[src/rtl/csa_arbiter.sv]
// csa_arbiter: round-robin front end that shares one external W-bit adder
// among N requesters. Each requester owns a one-deep result register and a
// stored carry, so it can chain multi-word additions across grants.
module csa_arbiter #(
  parameter int W = 64,
  parameter int N = 4
) (
  input  logic           clock,
  input  logic           reset,
  input  logic [N-1:0]   req_valid,
  output logic [N-1:0]   req_ready,
  input  logic [N*W-1:0] req_a,
  input  logic [N*W-1:0] req_b,
  input  logic [N-1:0]   req_cin,
  input  logic [N-1:0]   req_chain,
  output logic [N-1:0]   rsp_valid,
  input  logic [N-1:0]   rsp_ready,
  output logic [N*W-1:0] rsp_s,
  output logic [N-1:0]   rsp_cout,
  output logic [W-1:0]   a,
  output logic [W-1:0]   b,
  output logic           carry_in,
  input  logic [W-1:0]   s,
  input  logic           carry_out,
  output logic [31:0]    grant_count
);

  localparam int IW = (N > 1) ? $clog2(N) : 1;

  // Result registers, stored carries and arbitration state.
  logic [N-1:0]   vld_p1;
  logic [N*W-1:0] rsp_s_p1;
  logic [N-1:0]   rsp_cout_p1;
  logic [N-1:0]   carry_p1;
  logic [31:0]    grant_cnt_p1;
  logic [IW-1:0]  last_grant_p1;

  // Grant decision for the current cycle.
  logic [N-1:0]   eligible;
  logic [IW:0]    pick;
  logic           grant_vld;
  logic [IW-1:0]  grant_idx;

  // Round-robin search: scan from last+1 around to last; the nearest
  // eligible index wins. Returns {found, index}.
  function automatic logic [IW:0] rr_pick(input logic [N-1:0]  elig,
                                          input logic [IW-1:0] last);
    logic [IW:0] res;
    int          idx;
    res = '0;
    // Walk the distances from far to near so the nearest hit is written last.
    for (int k = N; k >= 1; k--) begin
      idx = (int'(last) + k) % N;
      if (elig[idx]) res = {1'b1, IW'(idx)};
    end
    return res;
  endfunction

  // ---- stage 0: eligibility, arbitration and shared adder operand mux ----
  always_comb begin
    eligible  = req_valid & (~vld_p1 | rsp_ready);
    pick      = rr_pick(eligible, last_grant_p1);
    grant_vld = pick[IW] & ~reset;
    grant_idx = pick[IW-1:0];
    req_ready = '0;
    a         = '0;
    b         = '0;
    carry_in  = 1'b0;
    if (grant_vld) begin
      req_ready[grant_idx] = 1'b1;
      a        = req_a[grant_idx*W +: W];
      b        = req_b[grant_idx*W +: W];
      carry_in = req_chain[grant_idx] ? carry_p1[grant_idx] : req_cin[grant_idx];
    end
  end

  // ---- stage 1: capture adder result for the granted requester ----
  always_ff @(posedge clock) begin
    if (reset) begin
      vld_p1        <= '0;
      rsp_s_p1      <= '0;
      rsp_cout_p1   <= '0;
      carry_p1      <= '0;
      grant_cnt_p1  <= '0;
      last_grant_p1 <= IW'(N - 1);
    end else begin
      for (int i = 0; i < N; i++) begin
        if (grant_vld && (grant_idx == IW'(i))) begin
          vld_p1[i]            <= 1'b1;
          rsp_s_p1[i*W +: W]   <= s;
          rsp_cout_p1[i]       <= carry_out;
          carry_p1[i]          <= carry_out;
        end else if (rsp_ready[i]) begin
          vld_p1[i] <= 1'b0;
        end
      end
      if (grant_vld) begin
        grant_cnt_p1  <= grant_cnt_p1 + 32'd1;
        last_grant_p1 <= grant_idx;
      end
    end
  end

  assign rsp_valid   = vld_p1;
  assign rsp_s       = rsp_s_p1;
  assign rsp_cout    = rsp_cout_p1;
  assign grant_count = grant_cnt_p1;

endmodule

[config.mk]
export PLATFORM = asap7
export DESIGN_NAME = csa_arbiter
export DESIGN_NICKNAME = d
export VERILOG_FILES = /design/src/rtl/csa_arbiter.sv
export SDC_FILE = /design/constraint.sdc
export NUM_CORES = 1
export LEC_CHECK = 0
export BUFFER_PORTS_ARGS = -buffer_cell BUFx2_ASAP7_75t_R
export CORE_AREA = 1.2 1.2 33.5 33.7
export CORNER = BC
export DETAILED_ROUTE_END_ITERATION = 6
export DIE_AREA = 0 0 34.7 34.9
export MAX_ROUTING_LAYER = M5
export SLEW_MARGIN = 15
export SYNTH_ARGS = -nofsm -noshare
export SYNTH_HDL_FRONTEND = slang
export SYNTH_SLANG_ARGS = --single-unit
[constraint.sdc]
# times in ps, capacitances in fF
create_clock -name clock -period 360 [get_ports clock]
set_clock_uncertainty 20 [all_clocks]
set_input_delay 72 -clock clock [delete_from_list [all_inputs] [get_ports clock]]
set_output_delay 72 -clock clock [all_outputs]
set_load 5 [all_outputs]
**Word level (Yosys, flattened, before mapping)**

Cells that the tools add are included.
W data, S select, Z words.

- Register bits after elaboration: 298
- Input port bits: 595
- Output and inout bits: 429
- Word-level logic and storage cells: 90

- Add/subtract/negate cells: 5
- Order comparisons: 6
- Equal/unequal tests: 3
- Shift-type cells: 2
- Mux-type cells: 37
- Bitwise operators: 9
- Reduce and logical (&&, ||, !) cells: 14

Operators with widths:

| kind | count |
|---|---|
| $shiftx A256 B9 Y64 | 2 |
| $mux W64 | 2 |
| $add A32 B1 Y32 const B | 1 |
| $mux W1 | 22 |
| $lt A3 B4 Y1 const B | 4 |
| $bmux W1 S2 | 7 |
| $mux W3 | 4 |
| $reduce_bool A2 Y1 | 4 |
| $reduce_or A2 Y1 | 4 |
| $logic_and A1 B1 Y1 | 5 |
| $add A2 B1 Y2 const B | 2 |
| $add A2 B2 Y2 const B | 2 |
| $and A1 B1 Y1 const A | 4 |
| $and A4 B4 Y4 | 1 |
| $eq A2 B2 Y1 const B | 2 |
| $mux W4 | 1 |
| $not A4 Y4 | 1 |
| $or A4 B4 Y4 | 1 |
| $lt A2 B3 Y1 const B | 1 |
| $demux W1 S2 | 1 |
| $eq A2 B1 Y1 const B | 1 |
| $ge A2 B1 Y1 const B | 1 |
| $logic_not A2 Y1 | 1 |
| $and A1 B1 Y1 | 1 |
| $not A1 Y1 | 1 |

**Depth between registers and ports, before layout**

Gate-level depths: netlist of the first run.

- Depth in word-level cells: 15
- Mapped depth: 9
- Depth with buffers taken out: 6

**Worst setup path after synthesis of the first run**

No wires, ideal clock.

- Kind: input-to-output
- Start point: input rsp_ready[3]
- End point: output b[53]
- Data arrival time: 257.4 ps
- Required time: 268.0 ps
- Slack: 10.6 ps
- Stages: 9
- Path buffers: 4
- Path through: OA21x2 > AO221x1 > BUFx3 > NAND2x2 > BUFx2 > BUFx2 > BUFx2 > AO21x1 > OA211x2

- Longest elaborated chain between the ends: 11
- Elaborated cells between the ends (all ways): 21
- Those cells by class: shift (1); mux (17); bitwise (3)

RTL lines:

| element | line | RTL |
|---|---|---|
| start: declaration | 17 | `input logic [N-1:0] rsp_ready,` |
| $or A4 B4 Y4 * | 61 | `eligible = req_valid & (~vld_p1 \| rsp_ready);` |
| $and A4 B4 Y4 * | 61 |  |
| $bmux W1 S2 | 54 | `if (elig[idx]) res = {1'b1, IW'(idx)};` |
| $mux W1 (not written as such) (2 in a row) | 54 |  |
| $mux W3 (3 in a row) | 54 |  |
| $mux W3 * | 54 |  |
| $shiftx A256 B9 Y64 or $and A1 B1 Y1 (tied branches) | 72, 63 |  |
| $mux W64 * | 69 | `if (grant_vld) begin` |
| end: declaration | 21 | `output logic [W-1:0] b,` |

Every way passes the cells marked *; elsewhere a longest branch is shown, timed or not. The select of a mux whose other input is x is not followed.

**Worst setup path in the final report of the first run**

- Start point: register vld_p1[3], in the netlist rsp_valid[3]
- End point: output b[61]

- Longest elaborated chain between the ends: 12
- Elaborated cells between the ends (all ways): 22
- Those cells by class: shift (1); mux (17); bitwise (4)

RTL lines:

| element | line | RTL |
|---|---|---|
| start: declaration | 31 | `logic [N-1:0] vld_p1;` |
| start signal: assignment | 80 | `vld_p1 <= '0;` |
| start signal: indexed assignment | 89 | `vld_p1[i] <= 1'b1;` |
| start signal: indexed assignment | 94 | `vld_p1[i] <= 1'b0;` |
| $not A4 Y4 * | 61 |  |
| $or A4 B4 Y4 * | 61 |  |
| $and A4 B4 Y4 * | 61 |  |
| $bmux W1 S2 | 54 |  |
| $mux W1 (not written as such) (2 in a row) | 54 |  |
| $mux W3 (3 in a row) | 54 |  |
| $mux W3 * | 54 |  |
| $shiftx A256 B9 Y64 or $and A1 B1 Y1 (tied branches) | 72, 63 |  |
| $mux W64 * | 69 |  |

Marked as above.

==> results of run 1 <==
-- repair_timing --
item,CTS,global route
setup buffers,8,2
hold buffers,1,0
pin swaps,11,12
endpoints found under the setup margin,133,133
endpoints found under the hold margin,1,0
resized for setup,160,68
cloned,3,2
-- worst min-delay path: stages --
cell	delay [ps]
BUFx2	13
OA21x2	15
NOR2x1	6
-- cell usage in the layout, fill, tap and decap left out, types with 4 or more instances in the layout --
master,synthesis,layout
XNOR2x2,11,11
BUFx4f,8,21
AND2x2,144,131
INVx1,305,300
INVx2,0,4
BUFx2,202,949
BUFx12f,0,22
BUFx3,8,101
OR4x1,12,11
AND3x1,272,272
BUFx16f,0,14
OAI21x1,8,8
AO21x1,135,135
BUFx6f,0,75
NAND2x1,18,17
DFFHQNx1,298,298
OR2x2,268,268
OA21x2,13,13
OR3x1,138,137
AND2x4,0,13
OA211x2,393,393
NOR2x1,6,5
OR5x1,10,10
-- per-stage QoR --
stage                     setup TNS (ps)  cells  utilization [%]  worst slack (ps)
after CTS                          -6166   3533             34.0             -55.7
after floorplan                        0   2263                -              10.6
final                              -6386   3537             34.2             -57.2
after detailed placement           -3270   3493             32.6             -33.2
after global placement             -3262   3493             32.6             -33.8
after global routing               -7817   3537             34.2             -68.5
-- cell families (layout without fill, tap and decap cells) --
family                 count (synthesis)  in the layout
AND/OR/NAND/NOR                      871            871
AO/OA/AOI/OAI                        557            557
buffers and inverters                523           1499
flip-flops                           298            298
XOR/XNOR                              14             14
-- how the worst min path moves through the flow --
stage / to / from / cells after the start / slack, ps
after global routing: rsp_valid[0] / rsp_ready[0] / 3 / 1
after floorplan: grant_count[30] / grant_count[30] / 2 / 26
after CTS: rsp_valid[0] / rsp_ready[0] / 3 / 0.5
after global placement: grant_count[30] / grant_count[30] / 2 / 28
after detailed placement: grant_count[30] / grant_count[30] / 2 / 27
final: rsp_valid[1] / rsp_ready[1] / 3 / 4
-- metal layers --
layer,share of wire [%],vias up,wire length [microns],track usage (%)
M1,-,9628,-,-
M2,31,13700,3880,22.5
M5,11,0,1350,7.36
M7,0,-,0,-
M6,0,0,0,-
M3,42,2502,5290,21.1
M4,17,672,2140,7.14
-- synth_stat cells (all sizes together) --
cell | n | area share, %
NOR2 | 6 | 0.20
XNOR2 | 14 | 0.89
AND3 | 272 | 9.3
OR5 | 10 | 0.45
OR3 | 138 | 4.7
OA211 | 393 | 18
AND2 | 144 | 4.9
DFFHQN | 298 | 34
OAI21 | 8 | 0.36
AO21 | 135 | 4.6
BUF | 218 | 6.4
AOI22 | 1 | 0.057
INV | 305 | 5.2
AO221 | 3 | 0.17
AOI21 | 1 | 0.045
OA21 | 13 | 0.52
OR2 | 268 | 9.1
AO211 | 2 | 0.18
NAND2 | 19 | 0.67
AND4 | 1 | 0.040
OR4 | 13 | 0.52
AO22 | 1 | 0.051
-- power by group --
group	total, mW	switching, mW	internal [mW]
Combinational	2.16	1.12	1.04
Clock	0.977	0.472	0.505
Sequential	1.47	0.0355	1.43
Total	4.61	1.63	2.98
-- area by class of cell --
class,count,area [sq um]
tap,298,8.69
fill,5123,681
sequential,298,86.9
clock inverter,4,0.919
clock buffer,25,6.37
timing repair buffer,1165,97.0
inverter,305,13.4
multi-input combinational,1442,141
-- sequential cells by signal, indices dropped and copies added, names as in the netlist --
name           count
rsp_valid          4
rsp_cout           3
grant_count       32
rsp_s            256
last_grant_p1      2
carry_p1           1
==> impl_metrics.toml, run 1 <==
[run_status]
outcome = "finished, violations left"
violations = "setup timing"

[min_path]
hold_path_class = "input pin to flop"

[job]
drv_cap = 0

[sta]
tightest_slew_ps = 138
setup_viol = 133
max_freq_mhz = 2400
hold_violations = 0
relSlewSlack_pct = 56.9
fin_crit_sh_pct = 116
rsz0062_at_grt = "true"
holdWs_ps = 3.55
fin_crit_ps = 417
timing.final.ws_setup_ps = -57.2
maxSlewViolCount = 0

[setup_path]
path_cells = "OA21x2 > AO221x2 > BUFx12f > BUFx6f > AND3x1 > OR3x1 > OA211x2 > BUFx2"
r2r-start = "rsp_valid[3]"
worstSetupStartpointType = "flop"
cpPeakStageDelay_ps = 39
r2r_cells = 10
cp_num_cells = 8
r2r-end = "rsp_s[146]"
path_buf_inv = 3
crit_end = "b[61]"
crit_arrival_ps = 325
critical_path_class = "flop to output pin"
r2r_slack_ps = 44
crit_family = "compound AO/OA/AOI/OAI gates"
cp_slowest_cell = "DFFHQNx1"
cp-end-kind = "output pin"
cp_max_fo = 27
cp.required_ps = 268
crit_start = "rsp_valid[3]"

[finish]
nNetsFinal = 3824
n_antenna_cell = 0
drive_gt1_share_pct = 62.9
areaGrowthSynthToFinish_pct = 38.0
stdcell_area_sq_um = 355

[route]
wirelength_microns = 12700
antenna_left = 0
vias = 26500
via_per_inst = 7.51
drt-initial-drc-count = 686
drt-pass1-iter-count = 5
wl_per_cell_microns = 3.58
drc_errors = 0

[pwr]
leakage_nw = 257
powerDensity_mw_per_mm2 = 13000
ir_worst_vdd_mv = 5.43
finalPower_mw = 4.61

[place]
gp_congestion = 0.784
port_buffers = 1023
dp_hpwl_microns = 10400
placed_cell_area_sq_um = 338

[clock_network]
htreeDepth = 1
numCtsBuffers = 17
clk_pin_slew_ps = 20
cts_tree = "built"
root_buffer = "BUFx8"
clock_path_buffers = 3
clkLatencyLatePin_ps = 70
numClockSinks = 298

[die]
rows = 119
core_sq_mm = 0.00104
io_pins = 1024
die_w_microns = 34.7
initial_core_util_pct = 24.8
die_area_sq_mm = 0.00121
die_y_microns = 34.9

[synth]
synth-xor-area-share_pct = 0.891
synth_warnings = 1
synth_cell_types = 27
yosysSeqAreaShare_pct = 33.8
yosys.area_share.simple_pct = 29.9
ys_ff_latch = 298
synth_comb_area_leader = "simple AND/OR/NAND/NOR gates"
synth-adder-area-share_pct = 0
syn-num-nets = 2858
synth-compound-area-share_pct = 23.8
syn_area_sq_um = 257
synth.avg_cell_area_sq_um = 0.114
synthCells = 2263

[grt]
grt_pass1_vias = 23600
grt_use_total_pct = 15.2
grt_pass1_wl_microns = 16800
gr-total-overflow = 0
grt_max_degree = 85
Note: power is estimated with default switching activity, not from simulation.
==> run 2: changes to the inputs <==
Settings changed: CORE_AREA 1.2 1.2 33.5 33.7 to 3 3 31.7 31.9.
==> run 2 against run 1 <==
The flow still finishes with violations (setup timing). Final area rose by 4.5%. Die area did not move. Largest cell class unchanged. Fmax rose by 0.91%. Non-clock buffer count rose by 58.
==> impl_metrics.toml, run 2 (synthesis results as in run 1) <==
[setup_path]
cpPeakStageDelay_ps = 47
timing.critical_path.mode_cell = "OA211x2"
r2r_cells = 12
crit_arrival_ps = 321
path_cells = "OA211x2 > AOI22x1 > BUFx3 > BUFx12f > BUFx4f > AND3x1 > OR3x1 > OA211x2 > BUFx6f"
r2r-end = "rsp_s[171]"
r2r-start = "rsp_valid[1]"
cp_slowest_cell = "DFFHQNx1"
worstSetupStartpointType = "flop"
cp-end-kind = "output pin"
cp_max_fo = 15
critical_path_class = "flop to output pin"
cp.required_ps = 268
r2r_slack_ps = 14

[clock_network]
htreeDepth = 1
numCtsBuffers = 17
cts_tree = "built"
numClockSinks = 298
clk_pin_slew_ps = 16
clkLatencyLatePin_ps = 67
clock_path_buffers = 3
root_buffer = "BUFx8"

[min_path]
hp-start = "rsp_ready[1]"
hold_path_depth = 3
hold_path_class = "input pin to flop"
holdPathEnd = "rsp_valid[1]"

[finish]
drive_gt1_share_pct = 63.6
post-route-util_pct = 45.2
final_cell_mix = "BUFx2 (895), OA211x2 (393), INVx1 (300)"
final_common_cell = "BUFx2"
nNetsFinal = 3882
areaGrowthSynthToFinish_pct = 44.3
largest_register_ffs = 256
n_antenna_cell = 0

[route]
vias = 27700
drt-initial-drc-count = 662
drc_errors = 0
antenna_left = 0
wirelength_microns = 14800
wl_per_cell_microns = 4.16
drt-pass1-iter-count = 4
via_per_inst = 7.76

[grt]
gr-total-overflow = 0
grt_use_total_pct = 17.4
grt_pass1_vias = 22500
grt_pass1_wl_microns = 18900
grt_max_degree = 156

[sta]
fin_crit_sh_pct = 115
max_freq_mhz = 2420
fin_crit_ps = 413
rsz0062_at_grt = "true"
maxSlewViolCount = 0
timing.final.ws_setup_ps = -53.4
setup_viol = 133
hold_violations = 0
tightest_slew_ps = 164
relSlewSlack_pct = 48.8
holdWs_ps = 11.2
tns_ps = -5619

[pwr]
ir_worst_vdd_mv = 4.68
switching_share_pct = 34.9
finalPower_mw = 4.87
leakage_nw = 276
p_switching_mw = 1.70
powerDensity_mw_per_mm2 = 13100
p_int_mw = 3.17
seqPwrFrac_pct = 30.2
clkPwrFrac_pct = 20.1
comb_power_share_pct = 49.7

[die]
die_w_microns = 34.7
core_sq_um = 821
io_pins = 1024
rows = 106
die_area_sq_mm = 0.00121
die_y_microns = 34.9
initial_core_util_pct = 31.3

[place]
dp_hpwl_microns = 11900
port_buffers = 1023
gp_congestion = 0.793

[run_status]
violations = "setup timing"
outcome = "finished, violations left"

[job]
drv_cap = 0
## run 2: changes by cell type in the layout (fill, tap and decap cells not counted), sizes merged
cell / before / now
BUF: 1190 / 1245
CKINVDC: 2 / 1
INV: 307 / 312
## run 2: worst max path at each step
stage / slack, ps / startpoint / to / depth (start not counted)
5_1_grt: -63 / rsp_valid[3] / b[5] / 10
3_3_place_gp: -21 / rsp_ready[3] / b[5] / 9
4_1_cts: -54 / rsp_valid[3] / b[29] / 8
6_report: -53 / rsp_valid[1] / b[5] / 9
3_5_place_dp: -20 / rsp_ready[2] / a[44] / 9
2_1_floorplan: 11 / rsp_ready[3] / b[53] / 9
## run 2: metal layers
layer  global-route usage, %  wire [microns]
M7                         -               0
M6                         -               0
M5                      6.77            1350
M4                      9.70            2720
M3                      24.7            6340
M2                      25.2            4430
## run 2: through the flow
| stage | std cells | cell area, sq um | worst slack [ps] |
|---|---|---|---|
| after detailed placement | 3439 | 336 | -19.8 |
| after floorplan | 2263 | 257 | 10.6 |
| after global routing | 3564 | 371 | -62.6 |
| after global placement | 3439 | 336 | -20.9 |
| final | 3564 | 371 | -53.4 |
| after CTS | 3505 | 356 | -53.7 |
## run 2: timing repair
action	4_1_cts	5_1_grt
hold buffers	2	0
hold endpoints to repair	2	0
setup buffers	23	29
endpoints found under the setup margin	133	159
resized for setup	300	257
cloned	12	31
pin swaps	14	41
## run 2: critical path, delay by kind of cell, from the launching register on
family | cells | cell delay (ps)
AOI/OAI and AO/OA | 3 | 73
buffers and inverters | 4 | 82
DFF | 1 | 47
and+or+nand+nor | 2 | 33
## run 2: power groups by stage
| stage | logic [mW] | registers [mW] | clock network [mW] |
|---|---|---|---|
| 3_3_place_gp | 2.01 | 1.51 | 0 |
| 5_1_grt | 2.49 | 1.47 | 1.02 |
| 3_5_place_dp | 2.01 | 1.51 | 0 |
| 6_report | 2.42 | 1.47 | 0.979 |
| 4_1_cts | 2.21 | 1.47 | 0.992 |
| 2_1_floorplan | 1.38 | 1.51 | 0 |
## run 2: layout make-up
type                       count  area (sq um)
fill                        4395           450
timing repair buffer        1223           114
sequential                   298          86.9
clock inverter                 8          1.01
multi-input combinational   1442           141
inverter                     305          13.5
clock buffer                  22          6.15
tap                          266          7.76
